**config.mk**
```make
export PLATFORM = ihp-sg13g2
export DESIGN_NAME = adc_seq_ctrl
export DESIGN_NICKNAME = d
export VERILOG_FILES = /design/src/rtl/adc_seq_ctrl.sv
export SDC_FILE = /design/constraint.sdc
export NUM_CORES = 1
export LEC_CHECK = 0
export BUFFER_PORTS_ARGS = -buffer_cell sg13g2_buf_2
export CAP_MARGIN = 20
export CORE_ASPECT_RATIO = 1.25
export CORE_MARGIN = 24
export CORE_UTILIZATION = 30
export CTS_BUF_LIST = sg13g2_buf_8
export CTS_CLUSTER_SIZE = 7
export DETAILED_ROUTE_END_ITERATION = 10
export GPL_ROUTABILITY_DRIVEN = 0
export GPL_TIMING_DRIVEN = 0
export PLACE_DENSITY_LB_ADDON = 0.05
export RECOVER_POWER = 25
export SYNTH_ARGS = -nofsm -noshare
export SYNTH_HDL_FRONTEND = slang
export SYNTH_SLANG_ARGS = --single-unit
```
**constraint.sdc**
```tcl
create_clock -name clk -period 2.15 [get_ports clk]
set_clock_uncertainty 0.2 [all_clocks]
set_input_delay 0.43 -clock clk [delete_from_list [all_inputs] [get_ports clk]]
set_output_delay 0.43 -clock clk [all_outputs]
set_load 0.005 [all_outputs]
```
**src/rtl/adc_seq_ctrl.sv**
```systemverilog
// -----------------------------------------------------------------------------
// adc_seq_ctrl
//
// Sequences the on-chip modular ADC for temperature readout. Starts the
// sequencer through its command CSR, accepts response beats from a single
// channel, averages 2^AVG_LOG2 samples per result and writes each result into
// a sample RAM through a circular address pointer. The latest result is also
// shown on the board LEDs.
//
// Optional build macro:
//   ADC_TIMEOUT_EN  - adds an acquisition watchdog. When no accepted beat is
//                     seen for TIMEOUT_CYC cycles, err is set, the partial
//                     block is discarded and the sequencer is stopped.
//                     Undefined: err is tied low and ACQ waits indefinitely.
//
// Ports:
//   clk, rst        system clock; asynchronous active-low reset
//   start, stop     one-cycle control pulses
//   csr_*           sequencer command register write (address always 0)
//   resp_*          ADC response stream (valid / channel / 12-bit sample)
//   ram_*           sample RAM write port
//   avg_valid       pulses once per new average
//   avg_data        last average, held between updates
//   led_dout        avg_data[11:4]
//   busy            high whenever the controller is not idle
//   wrapped         sticky, set when the RAM pointer wraps; cleared on start
//   err             sticky watchdog timeout flag
// -----------------------------------------------------------------------------
module adc_seq_ctrl #(
  parameter int AVG_LOG2    = 3,
  parameter int RAM_AW      = 8,
  parameter int CH_SEL      = 17,
  parameter int SEQ_MODE    = 0,
  parameter int TIMEOUT_CYC = 4096
) (
  input  logic              clk,
  input  logic              rst,
  input  logic              start,
  input  logic              stop,
  output logic              csr_address,
  output logic              csr_write,
  output logic [31:0]       csr_writedata,
  input  logic              resp_valid,
  input  logic [4:0]        resp_channel,
  input  logic [11:0]       resp_data,
  output logic              ram_we,
  output logic [RAM_AW-1:0] ram_addr,
  output logic [11:0]       ram_wdata,
  output logic              avg_valid,
  output logic [11:0]       avg_data,
  output logic [7:0]        led_dout,
  output logic              busy,
  output logic              wrapped,
  output logic              err
);

  localparam int ACC_W = 12 + AVG_LOG2;

  typedef enum logic [2:0] {
    S_IDLE,
    S_RUN_CMD,
    S_ACQ,
    S_STORE,
    S_STOP_CMD
  } state_t;

  state_t               state, next_state;
  logic [ACC_W-1:0]     acc;
  logic [ACC_W-1:0]     acc_sum;
  logic [AVG_LOG2-1:0]  cnt;
  logic                 stop_latch;
  logic                 accept;
  logic                 block_done;
  logic                 timeout_hit;

  // Registered-output next values, derived from the next state so each
  // strobe is high exactly during the cycle spent in the matching state.
  logic                 csr_write_d;
  logic [31:0]          csr_writedata_d;
  logic                 store_d;

  assign accept     = (state == S_ACQ) && resp_valid && (resp_channel == 5'(CH_SEL));
  assign acc_sum    = acc + ACC_W'(resp_data);
  assign block_done = accept && (cnt == '1);

  // ---------------------------------------------------------------------------
  // Optional watchdog
  // ---------------------------------------------------------------------------
`ifdef ADC_TIMEOUT_EN
  localparam int WD_W = $clog2(TIMEOUT_CYC + 1);
  logic [WD_W-1:0] wd_cnt;

  // Counter is held at zero outside ACQ, so entering ACQ starts it fresh.
  assign timeout_hit = (state == S_ACQ) && !accept && (wd_cnt == WD_W'(TIMEOUT_CYC - 1));

  always_ff @(posedge clk or negedge rst) begin
    if (!rst) begin
      wd_cnt <= '0;
      err    <= 1'b0;
    end else begin
      if (state != S_ACQ || accept) wd_cnt <= '0;
      else                          wd_cnt <= wd_cnt + 1'b1;

      if (state == S_IDLE && start) err <= 1'b0;
      else if (timeout_hit)         err <= 1'b1;
    end
  end
`else
  assign timeout_hit = 1'b0;
  assign err         = 1'b0;
`endif

  // ---------------------------------------------------------------------------
  // FSM: state register
  // ---------------------------------------------------------------------------
  // NOTE: sequential state uses non-blocking assignments so every register
  // samples the pre-edge values regardless of block evaluation order.
  always_ff @(posedge clk or negedge rst) begin
    if (!rst) state <= S_IDLE;
    else      state <= next_state;
  end

  // ---------------------------------------------------------------------------
  // FSM: next-state logic
  // ---------------------------------------------------------------------------
  always_comb begin
    // NOTE: default first, so no path leaves next_state unassigned (no latch).
    next_state = state;
    unique case (state)
      S_IDLE:     if (start) next_state = S_RUN_CMD;
      S_RUN_CMD:  next_state = S_ACQ;
      S_ACQ: begin
        if (block_done)       next_state = S_STORE;
        else if (timeout_hit) next_state = S_STOP_CMD;
      end
      // A stop arriving in the STORE cycle itself must still halt after this
      // block, so the live pulse is considered alongside the latch.
      S_STORE:    next_state = (stop_latch || stop) ? S_STOP_CMD : S_ACQ;
      S_STOP_CMD: next_state = S_IDLE;
      default:    next_state = S_IDLE;
    endcase
  end

  // ---------------------------------------------------------------------------
  // FSM: output logic (next values of the registered strobes)
  // ---------------------------------------------------------------------------
  always_comb begin
    csr_write_d     = 1'b0;
    csr_writedata_d = 32'd0;
    store_d         = 1'b0;
    unique case (next_state)
      S_RUN_CMD: begin
        csr_write_d     = 1'b1;
        csr_writedata_d = {28'd0, 3'(SEQ_MODE), 1'b1};
      end
      S_STOP_CMD: csr_write_d = 1'b1;
      S_STORE:    store_d     = 1'b1;
      default: ;
    endcase
  end

  always_ff @(posedge clk or negedge rst) begin
    if (!rst) begin
      csr_write     <= 1'b0;
      csr_writedata <= 32'd0;
      ram_we        <= 1'b0;
      avg_valid     <= 1'b0;
    end else begin
      csr_write     <= csr_write_d;
      csr_writedata <= csr_writedata_d;
      ram_we        <= store_d;
      avg_valid     <= store_d;
    end
  end

  // ---------------------------------------------------------------------------
  // Datapath: accumulator, average, RAM pointer, sticky flags
  // ---------------------------------------------------------------------------
  always_ff @(posedge clk or negedge rst) begin
    if (!rst) begin
      acc        <= '0;
      cnt        <= '0;
      avg_data   <= 12'd0;
      ram_addr   <= '0;
      wrapped    <= 1'b0;
      stop_latch <= 1'b0;
    end else begin
      // Completing beat is folded into acc too; STORE clears it next cycle.
      if (state == S_STORE || timeout_hit) begin
        acc <= '0;
        cnt <= '0;
      end else if (accept) begin
        acc <= acc_sum;
        cnt <= cnt + 1'b1;
      end

      if (block_done) avg_data <= acc_sum[ACC_W-1:AVG_LOG2];

      // Pointer is never cleared by start: it runs circularly across runs.
      if (state == S_STORE) ram_addr <= ram_addr + 1'b1;

      if (state == S_IDLE && start)                   wrapped <= 1'b0;
      else if (state == S_STORE && ram_addr == '1)    wrapped <= 1'b1;

      if (state == S_STOP_CMD)
        stop_latch <= 1'b0;
      else if (stop && (state != S_IDLE || start))
        stop_latch <= 1'b1;
    end
  end

  assign csr_address = 1'b0;
  assign ram_wdata   = avg_data;
  assign led_dout    = avg_data[11:4];
  assign busy        = (state != S_IDLE);

endmodule
```
# Yosys cells after proc, flatten, opt, wreduce, memory -nomap -nowiden
# Index checks and enable logic that the tools add are counted.
# classes
addsub	3
eq_ne	10
mux	15
reduce_logical	14
# ops
operator	n
2-to-1 mux 15 bit	2
adder 15 x 12 -> 15 bit	1
2-to-1 mux 3 bit	5
case mux 3 bit (4 select lines)	1
== test 3 x 2 -> 1 bit (second input constant)	3
== test 3 bit (second input constant)	3
adder 8 x 1 -> 8 bit (second input constant)	1
== test 8 bit (second input constant)	1
2-to-1 mux 1 bit	7
== test 3 x 1 -> 1 bit (second input constant)	2
logical AND 1 bit	6
nonzero test 2 bit	3
== test 5 bit (second input constant)	1
adder 3 x 1 -> 3 bit (second input constant)	1
zero test 3 bit	1
nonzero test 3 bit	1
logical OR 1 bit	2
OR reduction 2 bit	1
# word_totals
ff_bits	77
in_bits	22
out_inout_bits	79
wordCells	52

# Depth between registers and ports, before layout
# Gate-level depths: netlist of run 1.
# logic_depth
word_depth	9
mapped_depth	10

# Worst setup path before layout of run 1
# Ideal clock, no wire load.
# synth_timing
kind	input to register
from	input port resp_data[0]
to	register acc[11]
setup_ps	122
arrival_ps	1733
t_required_ps	1828
path_slack_ps	96
path_stages	10
cell_sequence	a22oi_1 o21ai_1 a21o_1 a221oi_1 nor3_1 a221oi_1 or4_1 nand3_1 o21ai_1 nor2b_1
# synth_via
elab_chain_len	3
# synth_lines
item	line_no	text
start, declared	45	input logic [11:0] resp_data,
adder 15 x 12 -> 15 bit	83	assign acc_sum = acc + ACC_W'(resp_data);
2-to-1 mux 15 bit	192	end else if (accept) begin
2-to-1 mux 15 bit	189	if (state == S_STORE || timeout_hit) begin
end signal, assigned	193	acc <= acc_sum;
end, declared	68	logic [ACC_W-1:0] acc;
# Every way passes these cells. The select of a mux whose other input is x is not followed.
# A chain may end at the register's enable or synchronous reset.

# Worst setup path in the final report of run 1
# layout_timing
from	input port resp_data[1]
to	register avg_data[10]
# layout_via
elab_chain_len	1
# layout_lines
item	line_no	text
adder 15 x 12 -> 15 bit	83	
end signal, assigned	197	if (block_done) avg_data <= acc_sum[ACC_W-1:AVG_LOG2];
end, declared	50	output logic [11:0] avg_data,
# Every way passes these cells.

==> run metrics, run 1 <==
status=finished, final reports clean; post-route insts no fill=462; Core Region=~15000 um2; All-Layer GR Usage=5.19%; Synth cell types=27; Mapped Cells=327; detailed placement HPWL=9300 um; n_taps=0; max-fanout violation count=0; top-area cell type share of the netlist area=roughly 47%; global route total overflow=0; CTS Root Cell=buf_8; FF+latch count, synth=46; period utilization=a little over nine tenths; Chip Width=161 um; nature of the critical path startpoint=primary input; Hold WS=0.0888 ns; initial antenna violation count=0; Slew HR=between 80% and 90%; largest net degree at the start of global routing=9; drt drc=0; CTS max path bufs=2; H-tree depth=3; CTS Sinks=46; post-DR wirelength/cell=25.0 um; Via Count=approximately 2400; drt initial violations=116; first-pass GRT wire length=~17000 um; routed vias/inst=5.11; DRT Wirelength=11600 um; Critical Path RT=2.00 ns; sequential area share after synthesis=between 40 and 50%; ys flop type=dfrbpq_1; Worst Hold Launch=wrapped; worst min path class=register to register; fraction of layout cells with a size suffix above 1=16.7%; Initial Util=31.3%; Area Growth Syn to Fin=27.1%; static leakage=602 nW; Synth Warn #=1; Netlist Area Pre-Place=between 4000 and 5000 um2; # port buffers=67; drt pass-1 iters=4; Final Hold Fails=0; Area contributors post-synth=dfrbpq_1 (47%), buf_1 (9.5%), xnor2_1 (6.9%), o21ai_1 (6.8%), nand2_1 (5.6%); Worst Path Max Fanout=5; Die H=190 um; clock-pin slew on the worst setup and hold paths=0.03 ns; Arr. time, crit path=1.94 ns; cts bufs inserted=9; RR Startpoint=acc[1]; Power Density=393 nW/um2; # setup viols final=0; number of global-route vias before repair=2515; total die area=roughly 31000 um2; minimum clock period=2.10 ns; RSZ-0062 raised after global routing=yes; Worst-Skew Late Latency=0.18 ns; crit path kind=primary input to register; CTS Hold Bufs=0; Final #Nets=484; Pins Over Slew Limit=0; num rows=36; Max Cap Viol=0; synthesized area per cell=14.7 um2; Max Freq=between 0.4 and 0.5 GHz; count leader, synth=buf_1; CP endpoint kind=register; largest area contributor in the netlist=dfrbpq_1; antenna cells=0; # IOs=101; Max IR drop VDD=around 0.0034 V; CTS tree=built; crit path from=resp_data[1]; number of nets still failing antenna checks after routing=0; placed insts=440; most frequent cells after synthesis=buf_1 (63), dfrbpq_1 (46), nand2_1 (37); Least-Margin Pin Slew=roughly 0.26 ns
[registers in the layout, indices dropped and copies added (netlist names)]
register,flops
csr_writedata,1
avg_data,12
stop_latch,1
state,3
wrapped,1
avg_valid,1
acc,15
cnt,3
ram_addr,8
csr_write,1
[per-layer routing]
| metal | GRT usage [%] | share of wire [%] | wire [um] | vias to the layer above |
|---|---|---|---|---|
| Metal1 | - | - | - | 1306 |
| Metal2 | 12.1 | 51 | 5950 | 1037 |
| Metal3 | 8.93 | 48 | 5530 | 20 |
| Metal4 | 0 | 0.71 | 82 | 0 |
| Metal5 | 0 | 0 | 0 | - |
[where the power goes]
group	internal, mW	switching, mW	total [mW]
combinational	0.194	0.227	0.421
clock	0.311	0.225	0.536
sequential	1.36	0.0865	1.44
[cells by family (layout without fill, tap and decap cells)]
| group | after synthesis | count (layout) | synth area share (%) |
|---|---|---|---|
| other | 1 | 33 | 0.151 |
| AO/OA/AOI/OAI | 60 | 60 | 12.5 |
| multiplexers | 1 | 1 | 0.377 |
| flip-flops | 46 | 46 | 46.9 |
| buffers and inverters | 75 | 178 | 10.9 |
| XOR/XNOR | 34 | 34 | 10.3 |
| AND/OR/NAND/NOR | 110 | 110 | 19.0 |
[timing repair]
item,CTS,global route
setup buffers,2,9
resized for setup,0,6
setup endpoints to repair,10,12
pin swaps,2,17
[per-stage QoR]
step	setup WS (ns)	setup TNS [ns]	utilization (%)	cell area [um2]	power (mW)
3_5_place_dp	-0.314	-3.11	37.5	5750	1.86
4_1_cts	0.0231	0	39.0	5990	2.41
2_1_floorplan	0.0955	0	-	5040	1.70
6_report	0.0534	0	39.8	6110	2.40
5_1_grt	-0.123	-1.03	39.8	6110	2.52
3_3_place_gp	-0.288	-2.69	36.8	5650	1.85
[critical path, cell delays in order]
cell      delay, ns
buf_16         0.05
a22oi_1        0.08
o21ai_1        0.13
a21o_1         0.16
a22oi_1        0.10
a221oi_1       0.21
a221oi_1       0.08
buf_2          0.12
o21ai_1        0.16
and4_2         0.26
xnor2_1        0.11
o21ai_1        0.06
[cell type report]
type / instances / area (um2)
Buffer: 63 / 457
Clock buffer: 9 / 212
Tie cell: 33 / 240
Clock inverter: 2 / 10.9
Timing Repair Buffer: 92 / 836
Inverter: 12 / 65.3
Fill cell: 1005 / 9240
Multi-Input combinational cell: 205 / 2040
Sequential cell: 46 / 2250
[worst paths after layout]
check	to	slack, ns	cells after the start
max in group asynchronous	acc[8]	0.83	4
min in group asynchronous	cnt[1]	0.54	3
min reg2reg	wrapped	0.09	2
max reg2reg	avg_data[10]	0.11	11
min	wrapped	0.09	2
max	avg_data[10]	0.05	12
[placed cells by master, fill, tap and decap left out]
cell	instances
a21o_1	8
a21oi_1	9
a221oi_1	4
a22oi_1	3
and2_1	6
and3_1	2
and4_1	1
and4_2	1
buf_1	90
buf_16	1
buf_2	63
buf_8	10
dfrbpq_1	46
inv_1	14
mux2_1	1
nand2_1	37
nand2b_1	1
nand3_1	7
nand3b_1	1
nand4_1	5
nor2_1	32
nor2_2	1
nor2b_1	3
nor3_1	6
nor3_2	1
nor4_1	2
o21ai_1	36
or2_1	2
or3_1	1
or4_1	1
tielo	33
xnor2_1	23
xor2_1	11
Power figures use the tool's default switching activity.
==> run 2: changes to the inputs <==
--- a/config.mk
+++ b/config.mk
@@ -10,7 +10,7 @@
 export CORE_ASPECT_RATIO = 1.25
 export CORE_MARGIN = 24
 export CORE_UTILIZATION = 30
-export CTS_BUF_LIST = sg13g2_buf_8
+export CTS_BUF_LIST = sg13g2_buf_2
 export CTS_CLUSTER_SIZE = 7
 export DETAILED_ROUTE_END_ITERATION = 10
 export GPL_ROUTABILITY_DRIVEN = 0
==> run metrics, run 2 (synthesis results as in run 1) <==
Metal3 Wirelength=5520 um (about the same); Initial Util=31.3% (unchanged); # port buffers=67 (unchanged); number of fill cells=1017 (+1.2%); Max IR drop VDD=0.00578 V (+68%); max reg flops=15 (unchanged); CTS Root Cell=buf_2; nature of the critical path startpoint=primary input; Metal2 wire length=5910 um (-0.82%); # setup viols final=0 (unchanged); period utilization=93.7% (-3.8 points); minimum clock period=2.02 ns (-0.0812 ns); leading cell type in the layout, fill and taps excluded=buf_1; Critical Path RT=2.11 ns (+0.11 ns); status=finished, final reports clean; Max Freq=0.496 GHz (+4.0%); Via Count=2352 (-0.47%); Max Cap Viol=0 (unchanged); Chip Width=161 um (unchanged); All-Layer GR Usage=5.14% (-0.042 points); most frequent cells in the layout=buf_1 (91), buf_2 (72), dfrbpq_1 (44), nand2_1 (37), o21ai_1 (36); Final TNS setup=0 ns (unchanged); # IOs=101 (unchanged); Least-Margin Pin Slew=0.252 ns (-0.0103 ns); worst min path class=register to register; Largest regs=acc x15, avg_data x12, ram_addr x8; drt initial violations=107 (-7.8%); placed insts=440 (unchanged); CTS max path bufs=2 (unchanged); global route total overflow=0 (unchanged); Area Growth Syn to Fin=23.2%; CTS Sinks=46 (unchanged); most frequent CP cell=a21o_1; drt drc=0 (unchanged); crit path kind=primary input to register; Final #Nets=483 (-0.21%); largest net degree at the start of global routing=9 (unchanged); routed vias/inst=5.10 (-0.25%); clock-pin slew on the worst setup and hold paths=0.07 ns (+0.04 ns); Worst-Skew Late Latency=0.26 ns (+0.08 ns); Max stage delay on crit path=0.21 ns (-0.05 ns); max-fanout violation count=0 (unchanged); Worst Path Max Fanout=3 (-2); Final Hold Fails=0 (unchanged); Pins Over Slew Limit=0 (unchanged); total die area=30600 um2 (unchanged); Arr. time, crit path=1.97 ns (+0.03 ns); Metal4 routed WL=16 um (-80%); initial antenna violation count=0 (unchanged); drt pass-1 iters=4 (unchanged); fraction of layout cells with a size suffix above 1=16.5% (-0.18 points); multi-input combinational cell area=2040 um2 (unchanged); Slew HR=89.9% (+0.41 points); crit path cell chain=buf_2 > a22oi_1 > o21ai_1 > a21o_1 > a221oi_1 > buf_1 > nor4_2 > nor3_1 > a221oi_1 > xnor2_1 > a21o_1 > a21o_1; static leakage=607 nW (+0.89%); DRT Wirelength=11400 um (-1.0%); detailed placement HPWL=9300 um (unchanged); n_taps=0 (unchanged); CTS tree=built; H-tree depth=3 (unchanged); Power Density=358 nW/um2 (-8.7%); register with the most flip-flops=acc; register area=2260 um2 (+0.16%); number of global-route vias before repair=2499 (-0.64%); number of nets still failing antenna checks after routing=0 (unchanged); antenna cells=0 (unchanged); post-route insts no fill=461 (-0.22%); Layout Utilization=38.6% (-1.2 points); num rows=36 (unchanged); post-DR wirelength/cell=24.8 um (-0.82%); first-pass GRT wire length=17300 um (-0.37%); CP max-delay cell=a221oi_1; Die H=190 um (unchanged); Core Region=15300 um2 (unchanged); RSZ-0062 raised after global routing=yes; cts bufs inserted=9 (unchanged); CP endpoint kind=register; Hold WS=0.0995 ns (+0.0107 ns)
-- run 2: cell types whose count changed in the layout (fill, tap and decap cells not counted) --
cell      change
dfrbpq_1      -2
nor4_1        -1
buf_1         +1
nor3_2        -1
nor2_2        -1
dfrbpq_2      +2
nor2_1        +1
buf_16        -1
buf_2         +9
nor4_2        +1
buf_8        -10
nor3_1        +1
-- run 2: what timing repair did --
action / 4_1_cts / 5_1_grt
resized for setup: 0 / 4
pin swaps: 4 / 12
endpoints found under the setup margin: 5 / 12
setup buffers: 2 / 8
hold buffers: 0 / 0
-- run 2: metal layers --
| layer | up-vias | part of all wire, % | track usage [%] |
|---|---|---|---|
| Metal4 | 0 | 0.14 | 0 |
| Metal5 | - | 0 | 0 |
| Metal1 | 1302 | - | - |
| Metal3 | 11 | 48 | 8.93 |
| Metal2 | 1039 | 52 | 11.9 |
-- run 2: where the power goes --
group	internal (mW)	total (mW)	switching, mW
sequential	1.34	1.43	0.0859
clock	0.0861	0.280	0.193
combinational	0.188	0.414	0.226
total	1.62	2.12	0.505
-- run 2: area by class of cell --
cell class                      count  area share (%)
Multi-Input combinational cell    205            34.4
Timing Repair Buffer               91            13.1
Clock buffer                        9            1.38
Sequential cell                    46            38.1
Buffer                             63            7.72
Inverter                           12            1.10
Clock inverter                      2           0.184
Tie cell                           33            4.04
-- run 2: critical path, delay by kind of cell --
family                 cells  cell delay, ns
AND/OR/NAND/NOR            2            0.20
buffers and inverters      2            0.21
XOR/XNOR                   1            0.17
AO/OA/AOI/OAI              7            0.96
-- run 2: final timing paths --
path                                    from            to  slack (ns)  cells past startpoint
max in group asynchronous                rst  avg_data[10]        0.92                      4
min in group asynchronous                rst        cnt[1]        0.45                      3
worst max-delay path            resp_data[1]        acc[9]        0.13                     12
worst min register to register       wrapped       wrapped         0.1                      2
worst min-delay path                 wrapped       wrapped         0.1                      2
worst max register to register        acc[0]        acc[9]        0.17                     11
-- run 2: metrics by stage --
stage	total power [mW]	setup slack, ns	cell area, um2
3_5_place_dp	1.86	-0.314	5750
2_1_floorplan	1.70	0.0955	5040
5_1_grt	2.24	-0.0154	5930
4_1_cts	2.13	0.0121	5860
6_report	2.12	0.135	5930
3_3_place_gp	1.85	-0.288	5650
==> run 3: changes to the inputs <==
--- a/config.mk
+++ b/config.mk
@@ -16,7 +16,6 @@
 export GPL_ROUTABILITY_DRIVEN = 0
 export GPL_TIMING_DRIVEN = 0
 export PLACE_DENSITY_LB_ADDON = 0.05
-export RECOVER_POWER = 25
 export SYNTH_ARGS = -nofsm -noshare
 export SYNTH_HDL_FRONTEND = slang
 export SYNTH_SLANG_ARGS = --single-unit
==> constraint.sdc (replaced) <==
create_clock -name clk -period 2.3 [get_ports clk]
set_clock_uncertainty 0.2 [all_clocks]
set_input_delay 0.46 -clock clk [delete_from_list [all_inputs] [get_ports clk]]
set_output_delay 0.46 -clock clk [all_outputs]
set_load 0.005 [all_outputs]
==> run metrics, run 3 (synthesis results as in run 1) <==
global route total overflow=0 (unchanged); Final Hold Fails=0 (unchanged); total net switching power=0.468 mW (-7.3%); # IOs=101 (unchanged); Flop pwr share=67.6% (+0.3 points); Worst Path Max Fanout=5 (+2); period utilization=91.1%; Metal2 wire length=5880 um (-0.41%); cts bufs inserted=9 (unchanged); total die area=30600 um2 (unchanged); CTS Hold Bufs=0 (unchanged); Arr. time, crit path=2.03 ns (+0.06 ns); routed vias/inst=5.10 (about the same); CTS tree=built; antenna cells=0 (unchanged); CTS Sinks=46 (unchanged); CTS max path bufs=2 (unchanged); Pins Over Slew Limit=0 (unchanged); post-DR wirelength/cell=25.1 um (+1.3%); most frequent cells in the layout=buf_1 (78), buf_2 (77), dfrbpq_1 (46), nand2_1 (37), o21ai_1 (36); Power Density=337 nW/um2 (-5.9%); cell-internal power=1.51 mW (-6.8%); Logic pwr share=19.2% (-0.3 points); drt pass-1 iters=4 (unchanged); Max Cap Viol=0 (unchanged); CP max-delay cell=and4_2; Area Growth Syn to Fin=21.9%; H-tree depth=3 (unchanged); max reg flops=15 (unchanged); leading cell type in the layout, fill and taps excluded=buf_1; status=finished, final reports clean; Core Region=15300 um2 (unchanged); All-Layer GR Usage=5.13% (-0.013 points); placed insts=440 (unchanged); Metal4 routed WL=1 um (-94%); Metal3 Wirelength=5510 um (-0.29%); switching share of total power=23.7% (-0.099 points); Max stage delay on crit path=0.26 ns (+0.05 ns); Worst-Skew Late Latency=0.26 ns (about the same); Max Freq=0.477 GHz; initial antenna violation count=0 (unchanged); Critical Path RT=2.23 ns (+0.12 ns); clock-pin slew on the worst setup and hold paths=0.07 ns (about the same); # port buffers=67 (unchanged); register with the most flip-flops=acc; n_taps=0 (unchanged); number of global-route vias before repair=2496 (-0.12%); Die H=190 um (unchanged); Least-Margin Pin Slew=0.261 ns (+0.00931 ns); max-fanout violation count=0 (unchanged); CP endpoint kind=register; largest net degree at the start of global routing=9 (unchanged); num rows=36 (unchanged); static leakage=612 nW (+0.73%); nature of the critical path startpoint=primary input; Clk pwr share=13.2% (about the same); fraction of layout cells with a size suffix above 1=17.2% (+0.73 points); Largest regs=acc x15, avg_data x12, ram_addr x8; worst min path class=register to register; crit path cell chain=buf_2 > a22oi_1 > o21ai_1 > a21o_1 > a22oi_1 > a221oi_1 > a221oi_1 > buf_2 > o21ai_1 > and4_2 > nand4_1 > o21ai_1; first-pass GRT wire length=17300 um (-0.21%); Worst Hold Launch=wrapped; most frequent CP cell=o21ai_1; crit path from=resp_data[1]; post-route insts no fill=453 (-1.7%); crit path kind=primary input to register; number of fill cells=1015 (-0.20%); CTS Root Cell=buf_2; Initial Util=31.3% (unchanged); minimum clock period=2.09 ns; Chip Width=161 um (unchanged); drt drc=0 (unchanged); # setup viols final=0 (unchanged); Placed Area=5750 um2 (unchanged); Via Count=2309 (-1.8%); Slew HR=89.6% (-0.37 points); number of nets still failing antenna checks after routing=0 (unchanged); Final TNS setup=0 ns (unchanged); DRT Wirelength=11400 um (-0.48%); drt initial violations=107 (unchanged); Final #Nets=475 (-1.7%); detailed placement HPWL=9300 um (unchanged); Final Cell Area=5860 um2 (-1.1%); Max IR drop VDD=0.00467 V (-19%); RR Startpoint=acc[1]
## run 3: worst paths after layout
path | endpoint | slack, ns | depth (start not counted)
max in group asynchronous | avg_data[10] | 1.04 | 4
hold / removal | wrapped | 0.1 | 2
setup reg to reg | acc[14] | 0.23 | 11
setup / recovery | acc[14] | 0.21 | 12
hold reg to reg | wrapped | 0.1 | 2
min in group asynchronous | cnt[1] | 0.48 | 3
## run 3: power groups by stage
stage | registers (mW) | logic [mW] | clock network [mW]
floorplan | 1.34 | 0.246 | 0
global placement | 1.36 | 0.370 | 0
detailed placement | 1.36 | 0.381 | 0
CTS | 1.34 | 0.382 | 0.273
global route | 1.35 | 0.438 | 0.299
finish | 1.34 | 0.379 | 0.261
## run 3: cell type report
class / instances / area, um2 / area share (%)
tie: 33 / 240 / 4.09
clock inverter: 2 / 10.9 / 0.186
sequential: 46 / 2250 / 38.4
clock buffer: 9 / 81.6 / 1.39
buffer: 63 / 457 / 7.80
inverter: 12 / 65.3 / 1.11
timing repair buffer: 83 / 726 / 12.4
multi-input combinational: 205 / 2030 / 34.6
## run 3: worst max-delay path: cells and delay by family
kind / cells / cell delay [ns]
AND/OR/NAND/NOR: 2 / 0.39
buffers and inverters: 2 / 0.19
AO/OA/AOI/OAI: 8 / 0.98
## run 3: timing repair
| item | CTS | global route |
|---|---|---|
| resized for setup | 0 | 1 |
| endpoints found under the setup margin | 0 | 10 |
| setup buffers | 0 | 2 |
## run 3: metal layers
layer | vias up | global-route usage [%] | share of wire (%)
Metal5 | - | 0 | 0
Metal4 | 0 | 0 | 0.0088
Metal3 | 2 | 8.93 | 48
Metal2 | 1022 | 11.9 | 52
Metal1 | 1285 | - | -
## run 3: stage by stage
stage               hold WS, ns  worst slack, ns  total power [mW]  utilization (%)
finish                    0.100            0.205              1.98             38.2
global route              0.116         -0.00353              2.08             38.2
CTS                       0.106           0.0802              1.99             38.1
detailed placement       0.0847           -0.194              1.74             37.5
global placement         0.0759           -0.168              1.73             36.8
floorplan                0.0634            0.216              1.59                -
